`src/rtl/i2c_arbiter.sv`:
```
// Round-robin arbiter that lets N_REQ requesters share one I2C byte-write/random-read master.
// Requests are latched on grant; the master is watched for done/error edges or a run timeout.
module i2c_arbiter #(
  parameter int unsigned N_REQ          = 4,
  parameter int unsigned TIMEOUT_CYCLES = 200000,
  parameter int unsigned GAP_CYCLES     = 4
) (
  input  logic               clk,
  input  logic               reset,
  input  logic [N_REQ-1:0]   req_valid,
  input  logic [N_REQ-1:0]   req_rw,
  input  logic [8*N_REQ-1:0] req_dev_addr,
  input  logic [8*N_REQ-1:0] req_word_addr,
  input  logic [8*N_REQ-1:0] req_wdata,
  output logic [N_REQ-1:0]   req_ready,
  output logic [N_REQ-1:0]   rsp_valid,
  output logic               rsp_error,
  output logic [7:0]         rsp_rdata,
  output logic [7:0]         i2c_device_address,
  output logic [7:0]         i2c_word_address,
  output logic [7:0]         i2c_data_write,
  output logic [7:0]         i2c_in_signals,
  input  logic [7:0]         i2c_out_signals,
  input  logic [7:0]         i2c_data_read,
  output logic               busy,
  output logic [2:0]         grant_id
);

  localparam int unsigned CntMax = (TIMEOUT_CYCLES > GAP_CYCLES) ? TIMEOUT_CYCLES : GAP_CYCLES;
  localparam int unsigned CntW   = $clog2(CntMax + 1);
  localparam logic [CntW-1:0] TimeoutLast = CntW'(TIMEOUT_CYCLES - 1);
  localparam logic [CntW-1:0] GapLast     = CntW'(GAP_CYCLES - 1);
  localparam logic [2:0]      LastId      = 3'(N_REQ - 1);
  localparam logic [N_REQ-1:0] OneHot0    = {{(N_REQ-1){1'b0}}, 1'b1};

  typedef enum logic [2:0] {StIdle, StGrant, StRun, StResp, StGap} state_e;

  state_e          state;
  logic [CntW-1:0] cnt;
  logic [1:0]      out_prev;
  logic            rw_q;

  logic            any_req;
  logic [2:0]      winner;
  int unsigned     rr_idx;
  logic [N_REQ-1:0] valid_sh;
  logic [N_REQ-1:0] rw_sh;
  logic            sel_rw;
  logic [7:0]      sel_dev;
  logic [7:0]      sel_word;
  logic [7:0]      sel_wdata;
  logic            done_rise;
  logic            err_rise;
  logic            unused_out;

  assign busy       = (state != StIdle);
  assign done_rise  = i2c_out_signals[0] & ~out_prev[0];
  assign err_rise   = i2c_out_signals[1] & ~out_prev[1];
  assign unused_out = ^i2c_out_signals[7:2];

  // Scan from furthest to nearest so the nearest valid requester after grant_id wins.
  always_comb begin
    any_req  = |req_valid;
    winner   = grant_id;
    rr_idx   = 0;
    valid_sh = '0;
    for (int unsigned k = N_REQ; k >= 1; k--) begin
      rr_idx   = (32'(grant_id) + k) % N_REQ;
      valid_sh = req_valid >> rr_idx;
      if (valid_sh[0]) winner = 3'(rr_idx);
    end
    rw_sh     = req_rw >> winner;
    sel_rw    = rw_sh[0];
    sel_dev   = 8'(req_dev_addr >> (32'(winner) * 8));
    sel_word  = 8'(req_word_addr >> (32'(winner) * 8));
    sel_wdata = 8'(req_wdata >> (32'(winner) * 8));
  end

  always_ff @(posedge clk or posedge reset) begin
    if (reset) begin
      state              <= StIdle;
      cnt                <= '0;
      out_prev           <= '0;
      rw_q               <= 1'b0;
      grant_id           <= LastId;
      req_ready          <= '0;
      rsp_valid          <= '0;
      rsp_error          <= 1'b0;
      rsp_rdata          <= '0;
      i2c_device_address <= '0;
      i2c_word_address   <= '0;
      i2c_data_write     <= '0;
      i2c_in_signals     <= '0;
    end else begin
      out_prev  <= i2c_out_signals[1:0];
      req_ready <= '0;
      rsp_valid <= '0;
      unique case (state)
        StIdle: begin
          if (any_req) begin
            state              <= StGrant;
            grant_id           <= winner;
            rw_q               <= sel_rw;
            i2c_device_address <= sel_dev;
            i2c_word_address   <= sel_word;
            i2c_data_write     <= sel_wdata;
            req_ready          <= OneHot0 << winner;
          end
        end
        StGrant: begin
          state          <= StRun;
          cnt            <= '0;
          i2c_in_signals <= {6'b0, rw_q, 1'b1};
        end
        StRun: begin
          if (err_rise || done_rise) begin
            state          <= StResp;
            rsp_valid      <= OneHot0 << grant_id;
            rsp_error      <= err_rise;
            rsp_rdata      <= (rw_q && !err_rise) ? i2c_data_read : 8'h00;
            i2c_in_signals <= '0;
          end else if (cnt == TimeoutLast) begin
            // Abort: one-cycle reset pulse to the master overlaps the response cycle.
            state          <= StResp;
            rsp_valid      <= OneHot0 << grant_id;
            rsp_error      <= 1'b1;
            rsp_rdata      <= 8'h00;
            i2c_in_signals <= 8'h04;
          end else begin
            cnt <= cnt + 1'b1;
          end
        end
        StResp: begin
          state          <= StGap;
          cnt            <= '0;
          i2c_in_signals <= '0;
        end
        StGap: begin
          if (cnt == GapLast) state <= StIdle;
          else cnt <= cnt + 1'b1;
        end
        default: state <= StIdle;
      endcase
    end
  end

endmodule

```
`config.mk`:
```
export PLATFORM = asap7
export DESIGN_NAME = i2c_arbiter
export DESIGN_NICKNAME = d
export VERILOG_FILES = /design/src/rtl/i2c_arbiter.sv
export SDC_FILE = /design/constraint.sdc
export NUM_CORES = 1
export LEC_CHECK = 0
export BUFFER_PORTS_ARGS = -buffer_cell BUFx2_ASAP7_75t_R
export CORE_MARGIN = 3
export CORE_UTILIZATION = 25
export CORNER = BC
export CTS_CLUSTER_DIAMETER = 40
export CTS_CLUSTER_SIZE = 24
export DETAILED_ROUTE_END_ITERATION = 6
export GPL_TIMING_DRIVEN = 0
export PLACE_DENSITY = 0.59
export SKIP_LAST_GASP = 1
export SLEW_MARGIN = 20
export SYNTH_ARGS = -nofsm -noshare
export SYNTH_HDL_FRONTEND = slang
export SYNTH_SLANG_ARGS = --single-unit
```
`constraint.sdc`:
```
# times in ps, capacitances in fF
create_clock -name clk -period 215 [get_ports clk]
set_input_delay 10.75 -clock clk [delete_from_list [all_inputs] [get_ports clk]]
set_output_delay 10.75 -clock clk [all_outputs]
set_load 2 [all_outputs]
```
==> results of run 1 <==
[Yosys cell counts, types with 6 or more instances]
cell / count
BUFx2: 34
NOR2x1: 17
AND4x2: 10
INVx1: 66
AO22x1: 10
OR4x1: 52
OR2x2: 7
AND2x2: 35
AND3x1: 16
NAND2x1: 13
OR3x1: 7
AND4x1: 26
OA21x2: 10
BUFx3: 6
DFFASRHQNx1: 71
AO21x1: 36
AO221x1: 28
[stage by stage]
stage	util, %	std cells	worst slack [ps]	cell area, um^2
floorplan	-	568	7.128	69.98
global placement	32.84	849	-54.18	85.31
detailed placement	33.09	851	-13.39	85.96
CTS	38.67	1032	-1.422	100.5
global route	39.37	1044	-4.404	102.3
finish	39.37	1044	0.5429	102.3
[power breakdown]
part           switching, mW  internal, mW
Clock                  0.219         0.124
Combinational           1.10          1.03
Sequential            0.0615         0.679
Total                   1.38          1.83
[layer usage]
layer | wire [um] | up-vias | GRT usage (%)
M7 | 0 | - | 0
M1 | - | 2568 | -
M3 | 1105 | 491 | 10.86
M5 | 145 | 2 | 2.226
M4 | 484 | 103 | 5.293
M6 | 3 | 0 | 0
M2 | 834 | 3588 | 11.38
[layout make-up]
cell class / count / area (um^2)
Multi-Input combinational cell: 308 / 33.30
Clock inverter: 7 / 1.064
Fill cell: 1307 / 157.5
Tie cell: 76 / 3.324
Timing Repair Buffer: 342 / 25.88
Clock buffer: 9 / 0.9185
Inverter: 67 / 2.974
Tap cell: 118 / 3.441
Buffer: 46 / 4.461
Sequential cell: 71 / 26.91
[placed cells by master, fill, tap and decap left out, types with 6 or more instances in the layout]
master / n
AO22x1: 10
AND4x2: 10
OR2x2: 6
BUFx6f: 12
BUFx3: 22
AO221x1: 28
BUFx4: 9
DFFASRHQNx1: 71
INVx1: 65
OA21x2: 10
AO21x1: 36
AND4x1: 26
OR4x1: 52
AND3x1: 16
AND2x2: 35
NAND2x1: 9
OR3x1: 7
BUFx2: 347
NOR2x1: 17
TIEHIx1: 71
[critical path, cell delays in order (launching register included)]
cell	delay, ps
DFFASRHQNx1	49
OR2x2	23
OR5x1	39
AO221x1	27
BUFx6f	16
BUFx12f	15
AO21x1	17
AOI21x1	10
[registers in the layout, summed over array words and instances (netlist names)]
register / flops
cnt: 18
grant_id: 3
i2c_data_write: 8
i2c_device_address: 8
i2c_in_signals: 3
i2c_word_address: 8
out_prev: 2
req_ready: 4
rsp_error: 1
rsp_rdata: 8
rsp_valid: 4
rw_q: 1
state: 3
[worst max-delay path by stage]
stage / end / slack [ps] / depth (start not counted)
6_report: cnt[12] / 0.5 / 7
5_1_grt: cnt[3] / -4 / 7
4_1_cts: cnt[3] / -1 / 8
3_5_place_dp: i2c_data_write[2] / -13 / 7
3_3_place_gp: grant_id[0] / -54 / 2
2_1_floorplan: cnt[3] / 7 / 5
[timing repair]
item | CTS | global route
gates resized for setup | 11 | 20
cloned | 0 | 1
hold buffers | 156 | 2
endpoints found under the hold margin | 108 | 2
endpoints found under the setup margin | 38 | 46
setup buffers | 9 | 9
pin swaps | 4 | 15
[logic make-up (layout without fill, tap and decap cells)]
logic type             count (synthesis)  count (layout)  share of synthesized area [%]
AO/OA/AOI/OAI                        111             111                          20.45
XOR/XNOR                               1               1                         0.2403
buffers and inverters                113             471                          10.14
flip-flops                            71              71                          40.32
other                                  2              76                         0.1311
AND/OR/NAND/NOR                      196             196                          28.72
==> metrics.csv, run 1 <==
metric,value,unit
Fin Clk Skew,5.459,ps
CP startpoint kind,flop,
f_max,4663,MHz
# DRC,0,
Final setup viols,0,
drt pass-1 iters,4,
largest cells by area after synthesis,"DFFASRHQNx1 40%, OR4x1 8.0%, AO221x1 6.1%",
remaining antenna violation count after routing,0,
CTS sink count,71,
Min-Delay Startpoint,req_wdata[30],
Global Route Usage Sum,6.013,%
fin. max-slew vios,0,
status,completed,
core area,259.8,um^2
global route total overflow,0,
row count,59,
R2R setup slack,0.5,ps
Max clock buf depth,2,
CP startpoint,cnt[0],
worst hold stages,4,
area delta synth->final,53.23,%
via count,6752,
Top Ports,175,
worst-skew pair later-pin latency,50,ps
worst hold path class,input pin to flop,
# H-tree levels,3,
routed vias/inst,6.467,
RSZ-0062 raised after global routing,yes,
Worst R2R Start,cnt[0],
register area share after synthesis,40.32,%
initial DRC count,147,
ys async rst share,100.0,%
first-pass GRT wire length,3750,um
setup TNS,0,ps
placer congestion estimate,0.5456,
crit path kind,flop to flop,
Synth Warn #,1,
input/output buffers,163,
Mapped Area,66.75,um^2
final period utilization,99.75,%
minimum clock period,214.5,ps
width of the die,22.34,um
Slew @ Worst Pin,50.37,ps
Nets,1043,
IR Drop Worst-Case VDD,0.01126,V
Hold EP,i2c_data_write[6],
power density cells,31410,nW/um^2
Seq cells post-synth,71,
largest net degree at the start of global routing,33,
Syn Area/Cell,0.1351,um^2
synth unique cells,39,
hold slack,1.526,ps
Critical Path RT,248,ps
count of final hold-check violations,0,
cts bufs inserted,9,
RR Endpoint,cnt[12],
Synth Flop Type,DFFASRHQNx1,
share of layout cells above drive strength 1,52.70,%
max-cap viol count,0,
hpwl dp,1916,um
Routed WL,2573,um
chip height,22.34,um
LEAKAGE,54.32,nW
reg2reg path depth,7,
Initial Util,25.69,%
Pwr Total,3.212,mW
Synth top area share,40.32,%
average wire per standard cell,2.465,um
crit end category,flop,
Cells after Synth,494,
root buf cell,BUFx4,
die area,499.0,um^2
"CTS clk-pin slew, worst paths",22,ps
ANT cells,0,
vias in the first global route,6313,
Crit Path Max Fanout,6,
Synth area leader,DFFASRHQNx1,
worst rel slew slack,84.26,%
CTS tree,built,
CP arrival,248,ps
Power figures use the tool's default switching activity.
==> run 2: changes to the inputs <==
--- a/config.mk
+++ b/config.mk
@@ -5,10 +5,10 @@
 export SDC_FILE = /design/constraint.sdc
 export NUM_CORES = 1
 export LEC_CHECK = 0
-export BUFFER_PORTS_ARGS = -buffer_cell BUFx2_ASAP7_75t_R
-export CORE_MARGIN = 3
+export BUFFER_PORTS_ARGS = -buffer_cell BUFx3_ASAP7_75t_R
 export CORE_UTILIZATION = 25
 export CORNER = BC
+export CTS_BUF_LIST = BUFx4_ASAP7_75t_R BUFx8_ASAP7_75t_R
 export CTS_CLUSTER_DIAMETER = 40
 export CTS_CLUSTER_SIZE = 24
 export DETAILED_ROUTE_END_ITERATION = 6
==> metrics.csv, run 2 (synthesis gave the netlist of run 1 again) <==
metric,value,unit,change
power density cells,30550,nW/um^2,-2.7%
Initial Util,25.26,%,-0.43 points
status,completed,,
Largest Register,cnt,,
max-cap viol count,0,,unchanged
Clk pwr share,10.5,%,-0.2 points
first-pass GRT wire length,3375,um,-10%
cells along the critical path,OR5x2 -> OR2x2 -> OR4x2 -> AO32x1 -> AOI21x1,,
crit end category,flop,,
"CP delay by family, top",simple AND/OR/NAND/NOR gates,,
count of final hold-check violations,0,,unchanged
sequential share of power,23.0,%,about the same
largest net degree at the start of global routing,28,,-15%
Internal Power,1.888,mW,+2.9%
area delta synth->final,58.32,%,
combinational share of power,66.5,%,+0.2 points
placer congestion estimate,0.5582,,+2.3%
Crit path largest cell delay,53,ps,+4 ps
"commonest non-fill, non-tap cell in the layout",BUFx2,,
chip height,18.34,um,-18%
input/output buffers,163,,unchanged
Critical Path RT,252,ps,+4 ps
CTS tree,built,,
Largest register FFs,18,,unchanged
PnR worst setup slack,1.349,ps,+0.8064 ps
Crit Path Max Fanout,6,,unchanged
width of the die,18.34,um,-18%
drt pass-1 iters,4,,unchanged
CTS sink count,71,,unchanged
final period utilization,99.37,%,-0.38 points
f_max,4681,MHz,+0.38%
Top Ports,175,,unchanged
remaining antenna violation count after routing,0,,unchanged
# H-tree levels,3,,unchanged
Routed WL,2227,um,-13%
average wire per standard cell,2.097,um,-15%
routed wl M3,1069,um,-3.3%
IR Drop Worst-Case VDD,0.01156,V,+2.7%
Switching Share,41.53,%,-1.4 points
worst path bufs/invs,0,,-2
Final setup viols,0,,unchanged
Fin Clk Skew,4.413,ps,-1.046 ps
fillers,1252,,-4.2%
CP arrival,251,ps,+3 ps
initial DRC count,145,,-1.4%
fin. max-slew vios,0,,unchanged
Max clock buf depth,2,,unchanged
share of layout cells above drive strength 1,53.29,%,+0.59 points
vias in the first global route,6471,,+2.5%
FF/Latch Area,26.91,um^2,unchanged
global route total overflow,0,,unchanged
cts bufs inserted,9,,unchanged
CP max stage cell,DFFASRHQNx1,,
area of the multi-input gates,33.14,um^2,-0.48%
worst hold path class,input pin to flop,,
die area,336.3,um^2,-33%
Nets,1059,,+1.5%
RSZ-0062 raised after global routing,yes,,
Place WS,-10.32,ps,+3.065 ps
root buf cell,BUFx4,,
"CTS clk-pin slew, worst paths",20,ps,-2 ps
"commonest cells after routing, fill and taps aside","195 x BUFx2, 190 x BUFx3, 71 x DFFASRHQNx1, 71 x TIEHIx1, 65 x INVx1",,
Global Route Usage Sum,7.811,%,+1.8 points
M2 wire length,799,um,-4.2%
design area,105.7,um^2,+3.3%
CP startpoint kind,flop,,
routed vias/inst,6.405,,-0.97%
LEAKAGE,59.25,nW,+9.1%
top routing layer used,M5,,
minimum clock period,213.7,ps,-0.8064 ps
via count,6802,,+0.74%
hpwl dp,1574,um,-18%
ANT cells,0,,unchanged
worst-skew pair later-pin latency,49,ps,about the same
DP Area,88.66,um^2,+3.1%
Net Switching,1.341,mW,-2.7%
M4 wire length,285,um,-41%
crit path kind,flop to flop,,
core area,264.2,um^2,+1.7%
Slew @ Worst Pin,45.83,ps,-4.540 ps
# DRC,0,,unchanged
row count,60,,+1.7%
worst rel slew slack,85.68,%,+1.4 points
[run 2: timing repair]
action | in CTS | in global routing
pin swaps | 7 | 10
hold buffers | 158 | 11
hold endpoints to repair | 67 | 11
endpoints found under the setup margin | 36 | 39
resized for setup | 8 | 16
setup buffers | 11 | 12
[run 2: power by group through the flow]
stage / logic [mW] / registers [mW] / clock network, mW
5_1_grt: 2.24 / 0.749 / 0.357
6_report: 2.15 / 0.742 / 0.338
3_5_place_dp: 1.92 / 0.760 / 0
4_1_cts: 2.09 / 0.742 / 0.341
2_1_floorplan: 1.41 / 0.754 / 0
3_3_place_gp: 1.91 / 0.762 / 0
[run 2: path summary, 6_finish.rpt]
path / startpoint / end / slack [ps] / depth (start not counted)
setup / recovery: cnt[3] / cnt[3] / 1 / 5
hold / removal: req_dev_addr[16] / i2c_device_address[0] / 2 / 4
setup reg to reg: cnt[3] / cnt[3] / 1 / 5
hold reg to reg: cnt[12] / cnt[12] / 45 / 1
max in group asynchronous: reset / grant_id[0] / 150 / 7
min in group asynchronous: reset / rsp_rdata[4] / 9 / 6
[run 2: metrics by stage]
stage | setup TNS, ps | power, mW | std cells | utilization (%) | hold WS [ps]
final | 0 | 3.229 | 1062 | 40.00 | 2.309
after global routing | -14.54 | 3.349 | 1062 | 40.00 | 0.09131
after CTS | -3.446 | 3.171 | 1039 | 39.10 | 0.1329
after detailed placement | -111.8 | 2.679 | 854 | 33.56 | 12.52
after global placement | -230.6 | 2.674 | 851 | 33.21 | 12.31
after floorplan | 0 | 2.161 | 568 | - | 0.7782
[run 2: layout make-up]
| class | instances | area share, % |
|---|---|---|
| Clock inverter | 6 | 0.6898 |
| Clock buffer | 10 | 0.9658 |
| Inverter | 67 | 2.815 |
| Timing Repair Buffer | 358 | 28.08 |
| Buffer | 46 | 4.167 |
| Tap cell | 120 | 3.311 |
| Tie cell | 76 | 3.146 |
| Multi-Input combinational cell | 308 | 31.36 |
| Sequential cell | 71 | 25.47 |
[run 2: metal layers]
layer | global-route usage, % | vias up
M1 | - | 2600
M2 | 16.88 | 3585
M3 | 15.51 | 519
M4 | 4.055 | 98
M5 | 1.875 | 0
M6 | 0 | 0
M7 | 0 | -
[run 2: worst min-delay path, stage by stage]
cell    delay, ps
BUFx2          11
BUFx3          11
OR4x1          21
AND4x1         12
==> run 3: changes to the inputs <==
--- a/config.mk
+++ b/config.mk
@@ -5,7 +5,9 @@
 export SDC_FILE = /design/constraint.sdc
 export NUM_CORES = 1
 export LEC_CHECK = 0
+export ABC_AREA = 1
 export BUFFER_PORTS_ARGS = -buffer_cell BUFx3_ASAP7_75t_R
+export CORE_ASPECT_RATIO = 1.1
 export CORE_UTILIZATION = 25
 export CORNER = BC
 export CTS_BUF_LIST = BUFx4_ASAP7_75t_R BUFx8_ASAP7_75t_R
@@ -13,7 +15,7 @@
 export CTS_CLUSTER_SIZE = 24
 export DETAILED_ROUTE_END_ITERATION = 6
 export GPL_TIMING_DRIVEN = 0
-export PLACE_DENSITY = 0.59
+export PLACE_DENSITY = 0.58
 export SKIP_LAST_GASP = 1
 export SLEW_MARGIN = 20
 export SYNTH_ARGS = -nofsm -noshare
==> metrics.csv, run 3 <==
metric,value,unit,change
crit end category,flop,,
Clk pwr share,6.0,%,-4.5 points
CP arrival,290,ps,+39 ps
worst hold path class,input pin to async pin,,
combinational share of power,78.7,%,+12 points
Mapped Area,78.59,um^2,+18%
global route total overflow,0,,unchanged
f_max,3931,MHz,-16%
IR Drop Worst-Case VDD,0.01320,V,+14%
M4 wire length,158,um,-45%
"CTS clk-pin slew, worst paths",19,ps,about the same
CTS tree,built,,
power density cells,43970,nW/um^2,+44%
Global Route Usage Sum,7.262,%,-0.55 points
fin. max-slew vios,0,,unchanged
Initial Util,25.41,%,+0.14 points
Fin Clk Skew,4.406,ps,-0.007330 ps
remaining antenna violation count after routing,0,,unchanged
worst rel slew slack,75.59,%,-10 points
"commonest non-fill, non-tap cell in the layout",BUFx2,,
root buf cell,BUFx4,,
width of the die,18.90,um,+3.1%
fin util,41.44,%,+1.4 points
via count,7532,,+11%
status,finished with violations,,
synth unique cells,35,,-10%
hpwl dp,1676,um,+6.5%
Syn Area/Cell,0.1268,um^2,-6.2%
max-cap viol count,0,,unchanged
hold slack,1.970,ps,-0.3392 ps
Largest register FFs,18,,unchanged
drt pass-1 iters,4,,unchanged
PnR worst setup slack,-39.36,ps,-40.71 ps
Nets,1289,,+22%
Net Switching,2.867,mW,+110%
cells along the critical path,BUFx3 -> XOR2x1 -> INVx2 -> NOR2x2 -> NOR2x2 -> OAI21x1 -> NOR2x2 -> BUFx6f -> BUFx6f -> OAI21x1 -> NAND2x1 -> AOI21x1 -> AOI21x1,,
register area share after synthesis,34.25,%,-6.1 points
final std cells w/o fill,1308,,+23%
Place WS,-51.86,ps,-41.53 ps
Switching Share,50.87,%,+9.3 points
Top Ports,175,,unchanged
CTS sink count,71,,unchanged
worst path bufs/invs,4,,+4
die area,389.3,um^2,+16%
largest cells by area after synthesis,"DFFASRHQNx1 34%, OAI21x1 15%, AOI21x1 11%",,
cts bufs inserted,9,,unchanged
chip height,20.59,um,+12%
row count,68,,+13%
sequential share of power,15.3,%,-7.7 points
Synth Warn #,1,,unchanged
Routed WL,2352,um,+5.6%
share of layout cells above drive strength 1,49.83,%,-3.5 points
Largest Register,cnt,,
Cells after Synth,620,,+26%
"commonest cells after routing, fill and taps aside","261 x BUFx2, 203 x BUFx3, 98 x OAI21x1",,
RSZ-0062 raised after global routing,yes,,
average wire per standard cell,1.798,um,-14%
LEAKAGE,70.82,nW,+20%
Seq cells post-synth,71,,unchanged
input/output buffers,163,,unchanged
ys async rst share,100.0,%,unchanged
# H-tree levels,3,,unchanged
Synth Flop Type,DFFASRHQNx1,,
reg2reg path depth,13,,+8
Internal Power,2.769,mW,+47%
worst-skew pair later-pin latency,50,ps,about the same
ANT cells,0,,unchanged
Slew @ Worst Pin,78.10,ps,+32.27 ps
top post-synthesis cells by count,"98 x OAI21x1, 94 x INVx1, 74 x NOR2x1",,
placer congestion estimate,0.5707,,+2.2%
Crit path largest cell delay,47,ps,-5 ps
Worst path most repeated cell,NOR2x2,,
Critical Path RT,251,ps,-2 ps
routed wl M3,1170,um,+9.4%
core area,309.3,um^2,+17%
top-count cell post-synth,OAI21x1,,
first-pass GRT wire length,3622,um,+7.3%
vias in the first global route,7344,,+13%
CP max stage cell,DFFASRHQNx1,,
"CP delay by family, top",buffers and inverters,,
# DRC,0,,unchanged
failing checks,setup timing,,
Synth area leader,DFFASRHQNx1,,
minimum clock period,254.4,ps,+40.71 ps
final period utilization,118.3,%,+19 points
largest net degree at the start of global routing,32,,+14%
fillers,1541,,+23%
crit path kind,flop to flop,,
initial DRC count,78,,-46%
Synth top area share,34.25,%,-6.1 points
CP startpoint kind,flop,,
CP Depth,13,,+8
Final setup viols,32,,+32
# placed instances,995,,+17%
count of final hold-check violations,0,,unchanged
Crit Path Max Fanout,5,,-1
routed vias/inst,5.758,,-10%
M2 wire length,878,um,+9.9%
area delta synth->final,63.12,%,
Max clock buf depth,2,,unchanged
run 3: cell count changes in the layout (fill, tap and decap cells not counted), sizes merged, moves of 9 or more:
cell   before  now
OR4        53    2
OAI21       5   98
NAND2      14   41
AO22       10    1
BUF       414  513
NOR2       17   84
AND4       36   13
AND2       35   10
INV        72  103
AO221      28    0
AOI21       5   73
run 3: cell type report:
cell class,instances,area (um^2),area share (%)
clock inverter,7,0.8602,0.6711
tie,76,3.324,2.593
tap,136,3.966,3.094
sequential,71,26.91,21.00
inverter,97,4.432,3.458
timing repair buffer,461,38.08,29.71
buffer,43,5.234,4.083
multi-input combinational,408,44.45,34.68
clock buffer,9,0.9185,0.7166
run 3: through the flow:
stage                     power [mW]  setup TNS (ps)  cell area (um^2)
final                          5.636          -987.4             128.2
after global routing           5.867           -1406             128.2
after CTS                      5.450          -990.0             123.0
after detailed placement       4.691           -1791             101.9
after global placement         4.680           -1899             101.2
after floorplan                4.011          -813.7             82.97
run 3: layer usage:
layer	track usage, %	part of all wire, %	vias up
M7	0	0	-
M3	14.64	50	362
M5	3.157	6.1	0
M6	0	0	0
M4	2.055	6.7	117
M1	-	-	3031
M2	15.61	37	4022
run 3: final timing paths:
kind / start / end / slack, ps
max in group asynchronous: reset / grant_id[0] / 174
worst max register to register: grant_id[0] / i2c_device_address[6] / -39
worst min-delay path: reset / cnt[10] / 2
worst min register to register: rsp_rdata[1] / rsp_rdata[1] / 37
min in group clk: i2c_data_read[5] / rsp_rdata[5] / 3
worst max-delay path: grant_id[0] / i2c_device_address[6] / -39
run 3: timing repair:
action | CTS | global route
gates resized for setup | 21 | 30
setup buffers | 32 | 13
endpoints found under the hold margin | 84 | 17
cloned | 5 | 1
hold buffers | 211 | 35
pin swaps | 14 | 16
endpoints found under the setup margin | 62 | 61
run 3: cell families (layout without fill, tap and decap cells):
logic type / Yosys count / after routing / synth area share (%)
other: 2 / 76 / 0.1113
buffers and inverters: 140 / 617 / 10.61
xor gates and xnor gates: 7 / 7 / 1.447
and+or+nand+nor: 169 / 170 / 20.33
AOI/OAI and AO/OA: 231 / 231 / 33.25
DFF: 71 / 71 / 34.25
run 3: tightest hold or removal path, cell delays in order:
cell     delay [ps]
BUFx2            11
BUFx3            11
BUFx2            12
INVx2            10
BUFx16f          18
run 3: power groups by stage:
stage,clock network [mW],registers [mW],logic (mW)
CTS,0.348,0.859,4.24
global placement,0,0.888,3.79
finish,0.338,0.862,4.44
floorplan,0,0.870,3.14
detailed placement,0,0.886,3.81
global route,0.361,0.875,4.63
